**config.mk**
```make
export PLATFORM = asap7
export DESIGN_NAME = data_stat
export DESIGN_NICKNAME = d
export VERILOG_FILES = /design/src/rtl/data_stat.sv
export SDC_FILE = /design/constraint.sdc
export NUM_CORES = 1
export LEC_CHECK = 0
export BUFFER_PORTS_ARGS = -buffer_cell BUFx2_ASAP7_75t_R
export CAP_MARGIN = 5
export CORE_MARGIN = 1
export CORE_UTILIZATION = 65
export CORNER = WC
export DETAILED_ROUTE_END_ITERATION = 7
export MAX_ROUTING_LAYER = M5
export PLACE_DENSITY = 0.92
export SYNTH_ARGS = -nofsm -noshare
export SYNTH_HDL_FRONTEND = slang
export SYNTH_SLANG_ARGS = --single-unit
```
**constraint.sdc**
```tcl
# times in ps, capacitances in fF
create_clock -name clkd -period 1740 [get_ports clkd]
set_input_delay 87 -clock clkd [delete_from_list [all_inputs] [get_ports clkd]]
set_output_delay 87 -clock clkd [all_outputs]
set_load 2 [all_outputs]
```
**src/rtl/data_stat.sv**
```systemverilog
// data_stat: per-channel windowed statistics (mean/min/max) over a merged,
// channel-tagged sample stream. Channels 0..2 each keep an independent window
// of 2**LOG2_N samples; tag 3 samples are dropped and counted (saturating).
module data_stat #(
  parameter int DW     = 16,
  parameter int LOG2_N = 2,
  parameter int CW     = 8
) (
  input  logic          clkd,
  input  logic          rst,
  input  logic [DW-1:0] din,
  input  logic          din_vld,
  input  logic [1:0]    din_ch,
  input  logic          clr,
  output logic          stat_vld,
  output logic [1:0]    stat_ch,
  output logic [DW-1:0] stat_mean,
  output logic [DW-1:0] stat_min,
  output logic [DW-1:0] stat_max,
  output logic [CW-1:0] drop_cnt
);

  // Sum needs LOG2_N guard bits so N full-scale samples never overflow.
  localparam int SW = DW + LOG2_N;
  localparam int NW = LOG2_N + 1;
  localparam logic [NW-1:0] LAST_IDX = NW'((1 << LOG2_N) - 1);

  logic accept;
  logic drop_hit;

  assign accept   = din_vld && (din_ch != 2'd3) && !clr;
  assign drop_hit = din_vld && (din_ch == 2'd3) && !clr;

  // Per-channel "window state including the current sample" and completion flags.
  logic [2:0]    done;
  logic [SW-1:0] sum_new [3];
  logic [DW-1:0] min_new [3];
  logic [DW-1:0] max_new [3];

  genvar gi;
  generate
    for (gi = 0; gi < 3; gi++) begin : ch_g
      logic [NW-1:0] cnt_reg;
      logic [SW-1:0] sum_reg;
      logic [DW-1:0] min_reg;
      logic [DW-1:0] max_reg;
      logic          hit;
      logic          first;

      assign hit      = accept && (din_ch == 2'(gi));
      // An empty window ignores whatever stale sum/min/max is left over.
      assign first    = (cnt_reg == '0);
      assign done[gi] = hit && (cnt_reg == LAST_IDX);

      assign sum_new[gi] = first ? SW'(din) : sum_reg + SW'(din);
      assign min_new[gi] = (first || (din < min_reg)) ? din : min_reg;
      assign max_new[gi] = (first || (din > max_reg)) ? din : max_reg;

      // Accumulate this channel's window; restart it on completion or clear.
      always_ff @(posedge clkd or posedge rst) begin
        if (rst) begin
          cnt_reg <= '0;
          sum_reg <= '0;
          min_reg <= '0;
          max_reg <= '0;
        end else if (clr) begin
          cnt_reg <= '0;
        end else if (hit) begin
          cnt_reg <= done[gi] ? '0 : cnt_reg + NW'(1);
          sum_reg <= sum_new[gi];
          min_reg <= min_new[gi];
          max_reg <= max_new[gi];
        end
      end
    end
  endgenerate

  // At most one channel completes per cycle, so a one-hot select suffices.
  logic [SW-1:0] sel_sum;
  logic [DW-1:0] sel_min;
  logic [DW-1:0] sel_max;

  // Pick the stats of whichever channel (if any) is completing now.
  always_comb begin
    sel_sum = '0;
    sel_min = '0;
    sel_max = '0;
    for (int i = 0; i < 3; i++) begin
      if (done[i]) begin
        sel_sum = sum_new[i];
        sel_min = min_new[i];
        sel_max = max_new[i];
      end
    end
  end

  // Register completed-window results (held until next completion) and drop count.
  always_ff @(posedge clkd or posedge rst) begin
    if (rst) begin
      stat_vld  <= 1'b0;
      stat_ch   <= '0;
      stat_mean <= '0;
      stat_min  <= '0;
      stat_max  <= '0;
      drop_cnt  <= '0;
    end else begin
      stat_vld <= |done;
      if (|done) begin
        stat_ch   <= din_ch;
        stat_mean <= sel_sum[SW-1:LOG2_N];
        stat_min  <= sel_min;
        stat_max  <= sel_max;
      end
      if (drop_hit && (drop_cnt != '1)) begin
        drop_cnt <= drop_cnt + CW'(1);
      end
    end
  end

endmodule

```
Word level (Yosys, flattened, before mapping)
Index checks and enable logic that the tools add are counted.

storage, ports and cells
  bits in registers = 218
  output and inout bits = 59
  word-level logic and storage cells = 96

operators by class
  muxes and demuxes = 27
  reductions and logical operators = 29
  $add $sub $neg = 7
  order comparisons = 6
  eq/ne operators = 8
  bitwise gates (word level) = 1

operators by type and width
  cell                                                              count
  16-bit two-way mux                                                12
  18-bit two-way mux                                                6
  18-bit by 16-bit adder with 18-bit output                         3
  16-bit > comparator                                               3
  16-bit less-than comparator                                       3
  3-bit two-way mux                                                 9
  1-bit logical AND                                                 11
  3-bit by 1-bit adder with 3-bit output (second input constant)    3
  3-bit by 2-bit == test with 1-bit output (second input constant)  3
  3-bit logical NOT                                                 3
  8-bit by 1-bit adder with 8-bit output (second input constant)    1
  8-bit != test (second input constant)                             1
  1-bit logical OR                                                  6
  2-bit AND reduction                                               3
  2-bit nonzero test                                                3
  2-bit == test (second input constant)                             2
  3-bit OR reduction                                                1
  2-bit by 1-bit == test with 1-bit output (second input constant)  1
  2-bit logical NOT                                                 1
  2-bit != test (second input constant)                             1
  1-bit logical NOT                                                 1
  1-bit NOT                                                         1

Depth between registers and ports, before layout
Gate-level depths: netlist of run 1.

  depth after elaboration = 8
  mapped depth = 15
  gate-level depth less buffers = 12

Least setup slack after synthesis of run 1
No wires, ideal clock.

  path kind = input -> register
  from = input din[0]
  to = register ch_g[2].sum_reg[14]
  required time = 1728.8 ps
  library setup time = 11.2 ps
  setup slack = 967.6 ps
  buffers on the path = 4
  arrival time = 761.2 ps
  cell stages on the path = 15
  path through = BUFx3 -> BUFx2 -> BUFx2 -> AND2x2 -> FAx1 -> INVx1 -> OA211x2 -> OA31x2 -> AO21x1 -> AO22x1 -> OA211x2 -> AO21x1 -> AO22x1 -> AO32x1 -> BUFx2

on the way
  cells in the longest elaborated chain, start to end = 2

RTL lines
  element                                    RTL line  RTL
  from (decl)                                11        input logic [DW-1:0] din,
  18-bit by 16-bit adder with 18-bit output  55        assign sum_new[gi] = first ? SW'(din) : sum_reg + SW'(din);
  18-bit two-way mux                         55
  to (signal assigned)                       70        sum_reg <= sum_new[gi];
  to (decl)                                  44        logic [SW-1:0] sum_reg;

Every way passes these cells.
A chain may end at the register's enable or synchronous reset.

Worst setup path after layout of run 1
  from = input din_ch[0]
  to = register stat_mean[7]

on the way
  cells in the longest elaborated chain, start to end = 8
  elaborated cells on any way between the ends = 16

RTL lines
  element                          RTL line  RTL
  from (decl)                      13        input logic [1:0] din_ch,
  2-bit != test                    31        assign accept = din_vld && (din_ch != 2'd3) && !clr;
  1-bit logical AND (2 in a row)   31
  1-bit logical AND                50        assign hit = accept && (din_ch == 2'(gi));
  1-bit logical AND                53        assign done[gi] = hit && (cnt_reg == LAST_IDX);
  18-bit two-way mux (3 in a row)  89        if (done[i]) begin
  to (signal assigned)             110       stat_mean <= sel_sum[SW-1:LOG2_N];
  to (decl)                        17        output logic [DW-1:0] stat_mean,

Parallel ways exist; a longest one is shown, timed or not.

==> results list, run 1 <==
* Total routing resource utilization after global routing: 20.1%
* Skew final: 12.8 ps
* Post-layout minimum cycle time: 994 ps
- Slew HR: 12.7%
* DR WL/cell: 2.71 um
- Total I/O pin count: 81
* Final count of hold timing violations: 0
* Avg Synthesized Cell Area: 0.131 um2
- Sum Neg Setup Slack: 0 ps
* Clk pin slew, worst setup/hold paths: 23 ps
- Number of diodes: 0
- Global-route wire length before repair: 10,100 um
- Core Footprint: 411 um2
- The clock reaches the later pin of the worst-skew pair after 157 ps.
- Crit path launch type: input port
- Die outline area: 500 um2
* Fraction of the mapped netlist area in adder cells: 1.15%
- Compound-Gate Fraction of Synth Area: 27.3%
- Number of flip-flops in the largest register: 54
- The worst setup path is of the in -> reg kind.
- Net count of the finished layout: 2,292
- Setup repair after global routing left no endpoint under its margin.
- PwrDens: 1560 nW/um2
- Number of global-route vias before repair: 19,001
* First-pass iteration count of the detailed router: 4
* Period utilisation layout: 57.1%
- Max Cap Violations: 0
* Largest stage delay, worst path: 167 ps
- Once the floorplan was initialized, standard cells occupied 65.6% of the core.
* Residual overflow from global routing: 0
- For this block, the via count after detailed routing is 21,431.
- FF-to-FF Start: ch_g[1].cnt_reg[0]
* Data required time of the critical path: 1852 ps
- After floorplanning, the core was divided into 75 placement rows.
- The most critical setup path has its startpoint at din_ch[0].
- Routability-driven placement congestion ratio: 0.689
* Max Freq: 1.01 GHz
- After synthesis, the netlist uses 49 different library cells.
- Hold WS: 8.56 ps
* Synth async-reset ratio: 100%
* Slowest-stage cell, CP: INVx1
- TritonCTS clock tree: built
- Most used flip-flop cell after synthesis: DFFASRHQNx1
- Die outline width: 22.4 um
* CTS Buffer Depth: 3
- Share of the synthesized area in the top cell type: 30.6%
- Root buffer cell: BUFx4
- Setup violations, final: 0
- Reg-to-reg setup timing slack: 895 ps
- Number of synthesized register bits: 218
- Relative to the synthesized area, the layout overhead comes to 6.46%.
* Via count normalized by instance count: 8.79
* Area of the mapped netlist: 270 um2
- IR analysis of the VDD net gives a maximum drop of 0.776 mV.
- STA classifies the critical path endpoint as a register.
- CTS buffer count: 28
- The count of final max-slew check failures came to 0.
* H-tree levels: 1
- DP HPWL: 4660 um
* Class of the worst hold path: in -> async
- Summing the areas of all xor and xnor instances in the mapped netlist gives 9.85% of the synthesized area.
- For this run, the number of Yosys warnings is 1.
- Number of instances in the synthesized netlist: 2,063
* Sequential share of the synthesized area: 30.6%
* End point of the critical path: stat_mean[7]
* Detailed Route Iter0 Violations: 660
* Dominant cell type by count on the critical path: BUFx2
- At the pin with the least slew margin, the transition time is 279 ps.
* CTS Sinks: 218
- Entering global routing, the biggest net connects 73 pins.
- Main combinational cell family by area after synthesis: compound AO/OA/AOI/OAI gates
* Final antenna-violating net count: 0
- Data arrives at the worst endpoint at 1106 ps.
- For the worst flop-to-flop path, the logic depth is 8.
- Wire length reported by the detailed router: 6610 um
* Die height: 22.4 um
- Largest delay contributor family on the critical path: buffers and inverters
* Number of remaining DRC errors: 0
- Critical path, cell by cell: BUFx2 -> BUFx2 -> INVx1 -> OR2x2 -> NOR3x1 -> NAND2x1 -> BUFx2 -> AND3x1 -> BUFx3 -> INVx1 -> OA222x2 -> AOI22x1
* IO buf count: 80
- Share of post-route cells with drive strength above 1: 32.8%
- Cell type with the highest aggregate area in the netlist: DFFASRHQNx1
* Sum of buffers and inverters on the critical path: 6
- Simple-gate share of the synthesized area: 23.2%
* Leakage power: 2890 nW
- Top area cells in the synthesized netlist: DFFASRHQNx1 31%, XNOR2x2 7.5%, AO21x1 7.2%, NAND2x1 4.8%, NOR2x1 4.7%
- In this run the worst path has a maximum fanout of 54.
* Outcome: completed
- Worst path depth: 12
- Endpoint of the most critical register-to-register path: stat_mean[7]
==> power by group <==
group	leakage (nW)	total (mW)	internal, mW	switching (mW)
logic	2230	0.181	0.0964	0.0822
registers	510	0.152	0.121	0.0303
clock network	154	0.114	0.0697	0.0444
==> cells by family (layout without fill, tap and decap cells) <==
group,count (synthesis),in the layout
and+or+nand+nor,688,688
AOI/OAI and AO/OA,636,636
buffers and inverters,333,340
DFF,218,218
xor gates and xnor gates,165,165
adders and majority gates,22,22
other,1,218
==> cell usage after synthesis (8+ instances only) <==
cell type and number:
OAI22x1 10, INVx1 162, OR4x1 16, NOR3x1 8, MAJx2 19, NAND3x1 8, OA22x2 32, AOI21x1 24
OAI21x1 17, BUFx6f 15, OR3x1 71, AND4x1 11, AND2x2 114, OA33x2 18, OA211x2 65, OR2x2 23
XNOR2x2 126, XOR2x2 33, AOI211x1 12, AO22x1 37, DFFASRHQNx1 218, AO221x1 32, NAND2x1 147, BUFx2 122
AO32x1 18, BUFx3 23, AO222x2 14, AO21x1 223, AOI22x1 8, AND3x1 127, OA21x2 100, NOR2x1 146
==> layout by cell type, fill, tap and decap left out, types with 12 or more instances in the layout <==
cell,instances
TIEHIx1,218
OAI21x1,17
OR2x2,23
OA21x2,100
AO32x1,18
XNOR2x2,126
AO22x1,37
OR4x1,16
AOI21x1,24
OA33x2,18
BUFx8,32
OA22x2,32
AOI211x1,12
MAJx2,19
BUFx2,121
XOR2x2,33
AO221x1,32
OR3x1,71
AND3x1,127
AND2x2,114
OA211x2,65
NAND2x1,147
AO21x1,223
AO222x2,14
NOR2x1,146
INVx1,161
DFFASRHQNx1,218
==> per-stage QoR <==
step | power [mW] | utilization [%] | setup WS (ps) | instances | cell area [um2]
finish | 0.447 | 69.8 | 746 | 2437 | 287
global route | 0.458 | 69.8 | 743 | 2437 | 287
CTS | 0.443 | 69.8 | 770 | 2435 | 287
detailed placement | 0.330 | 67.7 | 647 | 2378 | 278
global placement | 0.325 | 67.7 | 656 | 2378 | 278
floorplan | 0.310 | - | 598 | 2280 | 279
==> area by class of cell <==
cell class                      instances  area (um2)
Clock inverter                          2       0.146
Timing Repair Buffer                  123        9.14
Fill cell                            1943         124
Sequential cell                       218        82.6
Multi-Input combinational cell       1511         166
Tap cell                              150        4.37
Tie cell                              218        9.54
Inverter                              167        7.42
Clock buffer                           48        8.00
==> repair_timing <==
item                      4_1_cts  5_1_grt
setup buffers                   0        0
hold buffers                    7        2
hold endpoints to repair       70        7
resized for setup               0        0
==> worst min-delay path by stage <==
| stage | end | slack (ps) |
|---|---|---|
| global placement | ch_g[1].sum_reg[17] | 82 |
| detailed placement | ch_g[1].sum_reg[17] | 86 |
| floorplan | ch_g[1].sum_reg[17] | 79 |
| global route | ch_g[2].max_reg[2] | 1 |
| finish | drop_cnt[2] | 9 |
| CTS | ch_g[2].cnt_reg[2] | 0.8 |
==> layer usage <==
layer	wire, um	GRT usage (%)
M7	0	-
M6	0	-
M5	136	2.18
M4	1300	4.19
M3	3340	33.1
M2	1830	35.8
==> worst reg2reg max path, stage delays in order (launching register included) <==
cell and delay [ps]:
DFFASRHQNx1 119, NOR3x1 60, NAND2x1 35, BUFx2 116, AND3x1 68, BUFx3 117
INVx1 169, OA222x2 99, AOI22x1 23
Power figures use the tool's default switching activity.
==> inputs of run 2 (changes only) <==
--- a/config.mk
+++ b/config.mk
@@ -8,11 +8,11 @@
 export BUFFER_PORTS_ARGS = -buffer_cell BUFx2_ASAP7_75t_R
 export CAP_MARGIN = 5
 export CORE_MARGIN = 1
-export CORE_UTILIZATION = 65
+export CORE_UTILIZATION = 57
 export CORNER = WC
 export DETAILED_ROUTE_END_ITERATION = 7
 export MAX_ROUTING_LAYER = M5
-export PLACE_DENSITY = 0.92
+export PLACE_DENSITY = 0.86
 export SYNTH_ARGS = -nofsm -noshare
 export SYNTH_HDL_FRONTEND = slang
 export SYNTH_SLANG_ARGS = --single-unit
==> constraint.sdc (replaced) <==
# times in ps, capacitances in fF
create_clock -name clkd -period 870 [get_ports clkd]
set_input_delay 43.5 -clock clkd [delete_from_list [all_inputs] [get_ports clkd]]
set_output_delay 43.5 -clock clkd [all_outputs]
set_load 2 [all_outputs]
==> results list, run 2 (same netlist as run 1, synthesis figures left out) <==
* Outcome: completed
- The count of final max-slew check failures was 0 (unchanged).
* TritonCTS clock tree: built
- FF-to-FF Start: ch_g[2].sum_reg[0]
- The count of clock tree sinks came to 218 (unchanged).
- CTS Buffer Depth: 3 (unchanged)
- Timing would allow up to 1.42 GHz.
* Die outline area: 564 um2 (+13%)
- Arrival time reported for the critical path endpoint: 794 ps (-313 ps)
- Combinational power share: 41.1% (+0.6 points)
* Die height: 23.7 um (+6.2%)
- Skew final: 12.7 ps (-0.126 ps)
* Area occupied by registers: 82.6 um2 (unchanged)
- The number of vias per cell after detailed routing was 8.61 (-2.1%).
* Root buffer cell: BUFx8
- H-tree levels: 1 (unchanged)
* IO buf count: 80 (unchanged)
- The worst setup margin is 167 ps (-578 ps).
- Die outline width: 23.7 um (+6.2%)
- Residual overflow from global routing: 0 (unchanged)
- Sw Share: 36.0% (+0.87 points)
- Traced cell by cell, the critical path runs through INVx1 -> AND2x2 -> FAx1 -> INVx1 -> OA211x2 -> OA31x2 -> AO211x2 -> AO222x2 -> AND2x2 -> XNOR2x2 -> AO221x1 -> OA21x2.
* DR WL/cell: 2.75 um (+1.3%)
- Number of flip-flops in the largest register: 54 (unchanged)
* Clk pin slew, worst setup/hold paths: 24 ps (about the same)
- The weighted congestion at the end of routability-driven global placement came to 0.721 (+4.7%).
- The worst stage delay on the critical path came to 94 ps (-73 ps).
- The number of DRC markers in iteration 0 is 763 (+16%).
* Setup violations, final: 0 (unchanged)
* Vias post-DR: 20,993 (-2.0%)
* Core Footprint: 469 um2 (+14%)
* Period utilisation layout: 80.8%
- The DRC violation count after routing was 0 (unchanged).
- The number of buffers added for setup after CTS came to 0 (unchanged).
* Endpoint of the most critical register-to-register path: stat_mean[15]
- Leaving out fill and tap cells, the most frequent cell in the layout is AO21x1.
- The area occupied by multi-input gates is 166 um2 (unchanged).
* Sum Neg Setup Slack: 0 ps (unchanged)
* Crit path launch type: register
- The via count of the first global-routing pass came to 18,725 (-1.5%).
- The wire length of the first global-routing pass came to 10,200 um (+1.4%).
- First-pass iteration count of the detailed router: 4 (unchanged)
- The I/O pin total was 81 (unchanged).
* Worst setup slack after placement: 150 ps (-497 ps)
* Sequential share of power: 34.9% (+0.9 points)
- Maximum ir drop on the vdd rail: 1.54 mV (+98%)
- Total routing resource utilization after global routing: 18.3% (-1.9 points)
* Data required time of the critical path: 961 ps (-891 ps)
- Slew HR: 9.52% (-3.2 points)
- The total of fill cells in the finished design was 2,269 (+17%).
* RSZ-0062 raised after global routing: no
* Wire length reported by the detailed router: 6700 um (+1.3%)
- The number of nets still failing antenna checks after routing came to 0 (unchanged).
* PwrDens: 3030 nW/um2 (+95%)
- Share of total power in the clock network: 24.0% (-1.6 points)
- Internal cell power: 0.554 mW (+93%)
* Number of cells traversed by the worst register-to-register path: 12 (+4)
* Most frequent cells in the layout: 223 x AO21x1, 218 x DFFASRHQNx1, 218 x TIEHIx1
* Worst Max-Slew Pin Slew: 290 ps (+10.2 ps)
* Reg-to-reg setup timing slack: 167 ps (-728 ps)
- The overall power of the completed layout came to 0.870 mW (+95%).
* Leakage power: 2910 nW (+0.81%)
- The worst setup path is captured at a register.
- Initial core utilization: 57.5% (-8.1 points)
* Switching component of the power: 0.313 mW (+100%)
* Net count of the finished layout: 2,293 (+0.044%)
- The largest fanout on the critical path was 5 (-91%).
- Synthesis-to-finish area growth: 6.50% (about the same)
- The number of buffers inserted during clock tree synthesis is 16 (-43%).
* DP HPWL: 4670 um (+0.23%)
* Largest net degree at the start of global routing: 80 (+9.6%)
- Slowest-stage cell, CP: DFFASRHQNx1
- Class of the worst hold path: in -> async
* Standard-cell rows: 80 (+6.7%)
* Type of the setup path with the least slack: reg -> reg
- The insertion delay of the later-clocked pin in the worst-skew pair is 124 ps (-33 ps).
- The share of cells above drive strength 1 was 32.5% (-0.27 points).
* Number of diodes: 0 (unchanged)
- The total of max-cap violations was 0 (unchanged).
- Post-layout minimum cycle time: 703 ps
* Final count of hold timing violations: 0 (unchanged)
[run 2: layer usage]
metal,GRT usage (%),routed length (um)
M2,33.4,2080
M3,28.9,3280
M4,3.24,1130
M5,2.95,212
M6,-,0
M7,-,0
[run 2: worst max path at each step]
| stage | startpoint | endpoint | cells after the start |
|---|---|---|---|
| 3_5_place_dp | din[1] | stat_min[13] | 12 |
| 6_report | ch_g[2].sum_reg[0] | stat_mean[15] | 12 |
| 3_3_place_gp | din[0] | stat_mean[15] | 12 |
| 5_1_grt | ch_g[2].sum_reg[0] | stat_mean[15] | 12 |
| 2_1_floorplan | din[0] | ch_g[2].sum_reg[14] | 15 |
| 4_1_cts | ch_g[2].sum_reg[0] | stat_mean[15] | 12 |
[run 2: what timing repair did]
action | in CTS | in global routing
resized for setup | 0 | 0
hold buffers | 6 | 1
hold endpoints to repair | 80 | 3
[run 2: per-stage QoR]
| stage | area, um2 | std cells | hold WS [ps] | util, % |
|---|---|---|---|---|
| after detailed placement | 280 | 2403 | 85.0 | 59.7 |
| after global routing | 287 | 2438 | 5.15 | 61.2 |
| after global placement | 280 | 2403 | 82.2 | 59.7 |
| final | 287 | 2438 | 3.95 | 61.2 |
| after CTS | 287 | 2437 | 0.0227 | 61.2 |
| after floorplan | 279 | 2280 | 51.3 | - |
[run 2: critical path: cells and delay by family, from the launching register on]
kind / cells / cell delay [ps]
buffers and inverters: 2 / 70
adder cells (fa/ha/maj): 1 / 72
AND/OR/NAND/NOR: 2 / 73
AO/OA/AOI/OAI: 6 / 316
flip-flops: 1 / 94
XOR/XNOR: 1 / 44
[run 2: area by class of cell]
| cell class | count | area share, % |
|---|---|---|
| Tap cell | 160 | 1.62 |
| Clock inverter | 3 | 0.132 |
| Timing Repair Buffer | 136 | 3.64 |
| Sequential cell | 218 | 28.8 |
| Clock buffer | 25 | 2.18 |
| Inverter | 167 | 2.59 |
| Tie cell | 218 | 3.32 |
| Multi-Input combinational cell | 1511 | 57.7 |
[run 2: power by group through the flow]
| stage | registers [mW] | logic (mW) | clock network, mW |
|---|---|---|---|
| 2_1_floorplan | 0.295 | 0.321 | 0 |
| 3_3_place_gp | 0.304 | 0.345 | 0 |
| 3_5_place_dp | 0.305 | 0.351 | 0 |
| 4_1_cts | 0.302 | 0.353 | 0.209 |
| 5_1_grt | 0.306 | 0.371 | 0.217 |
| 6_report | 0.304 | 0.358 | 0.209 |
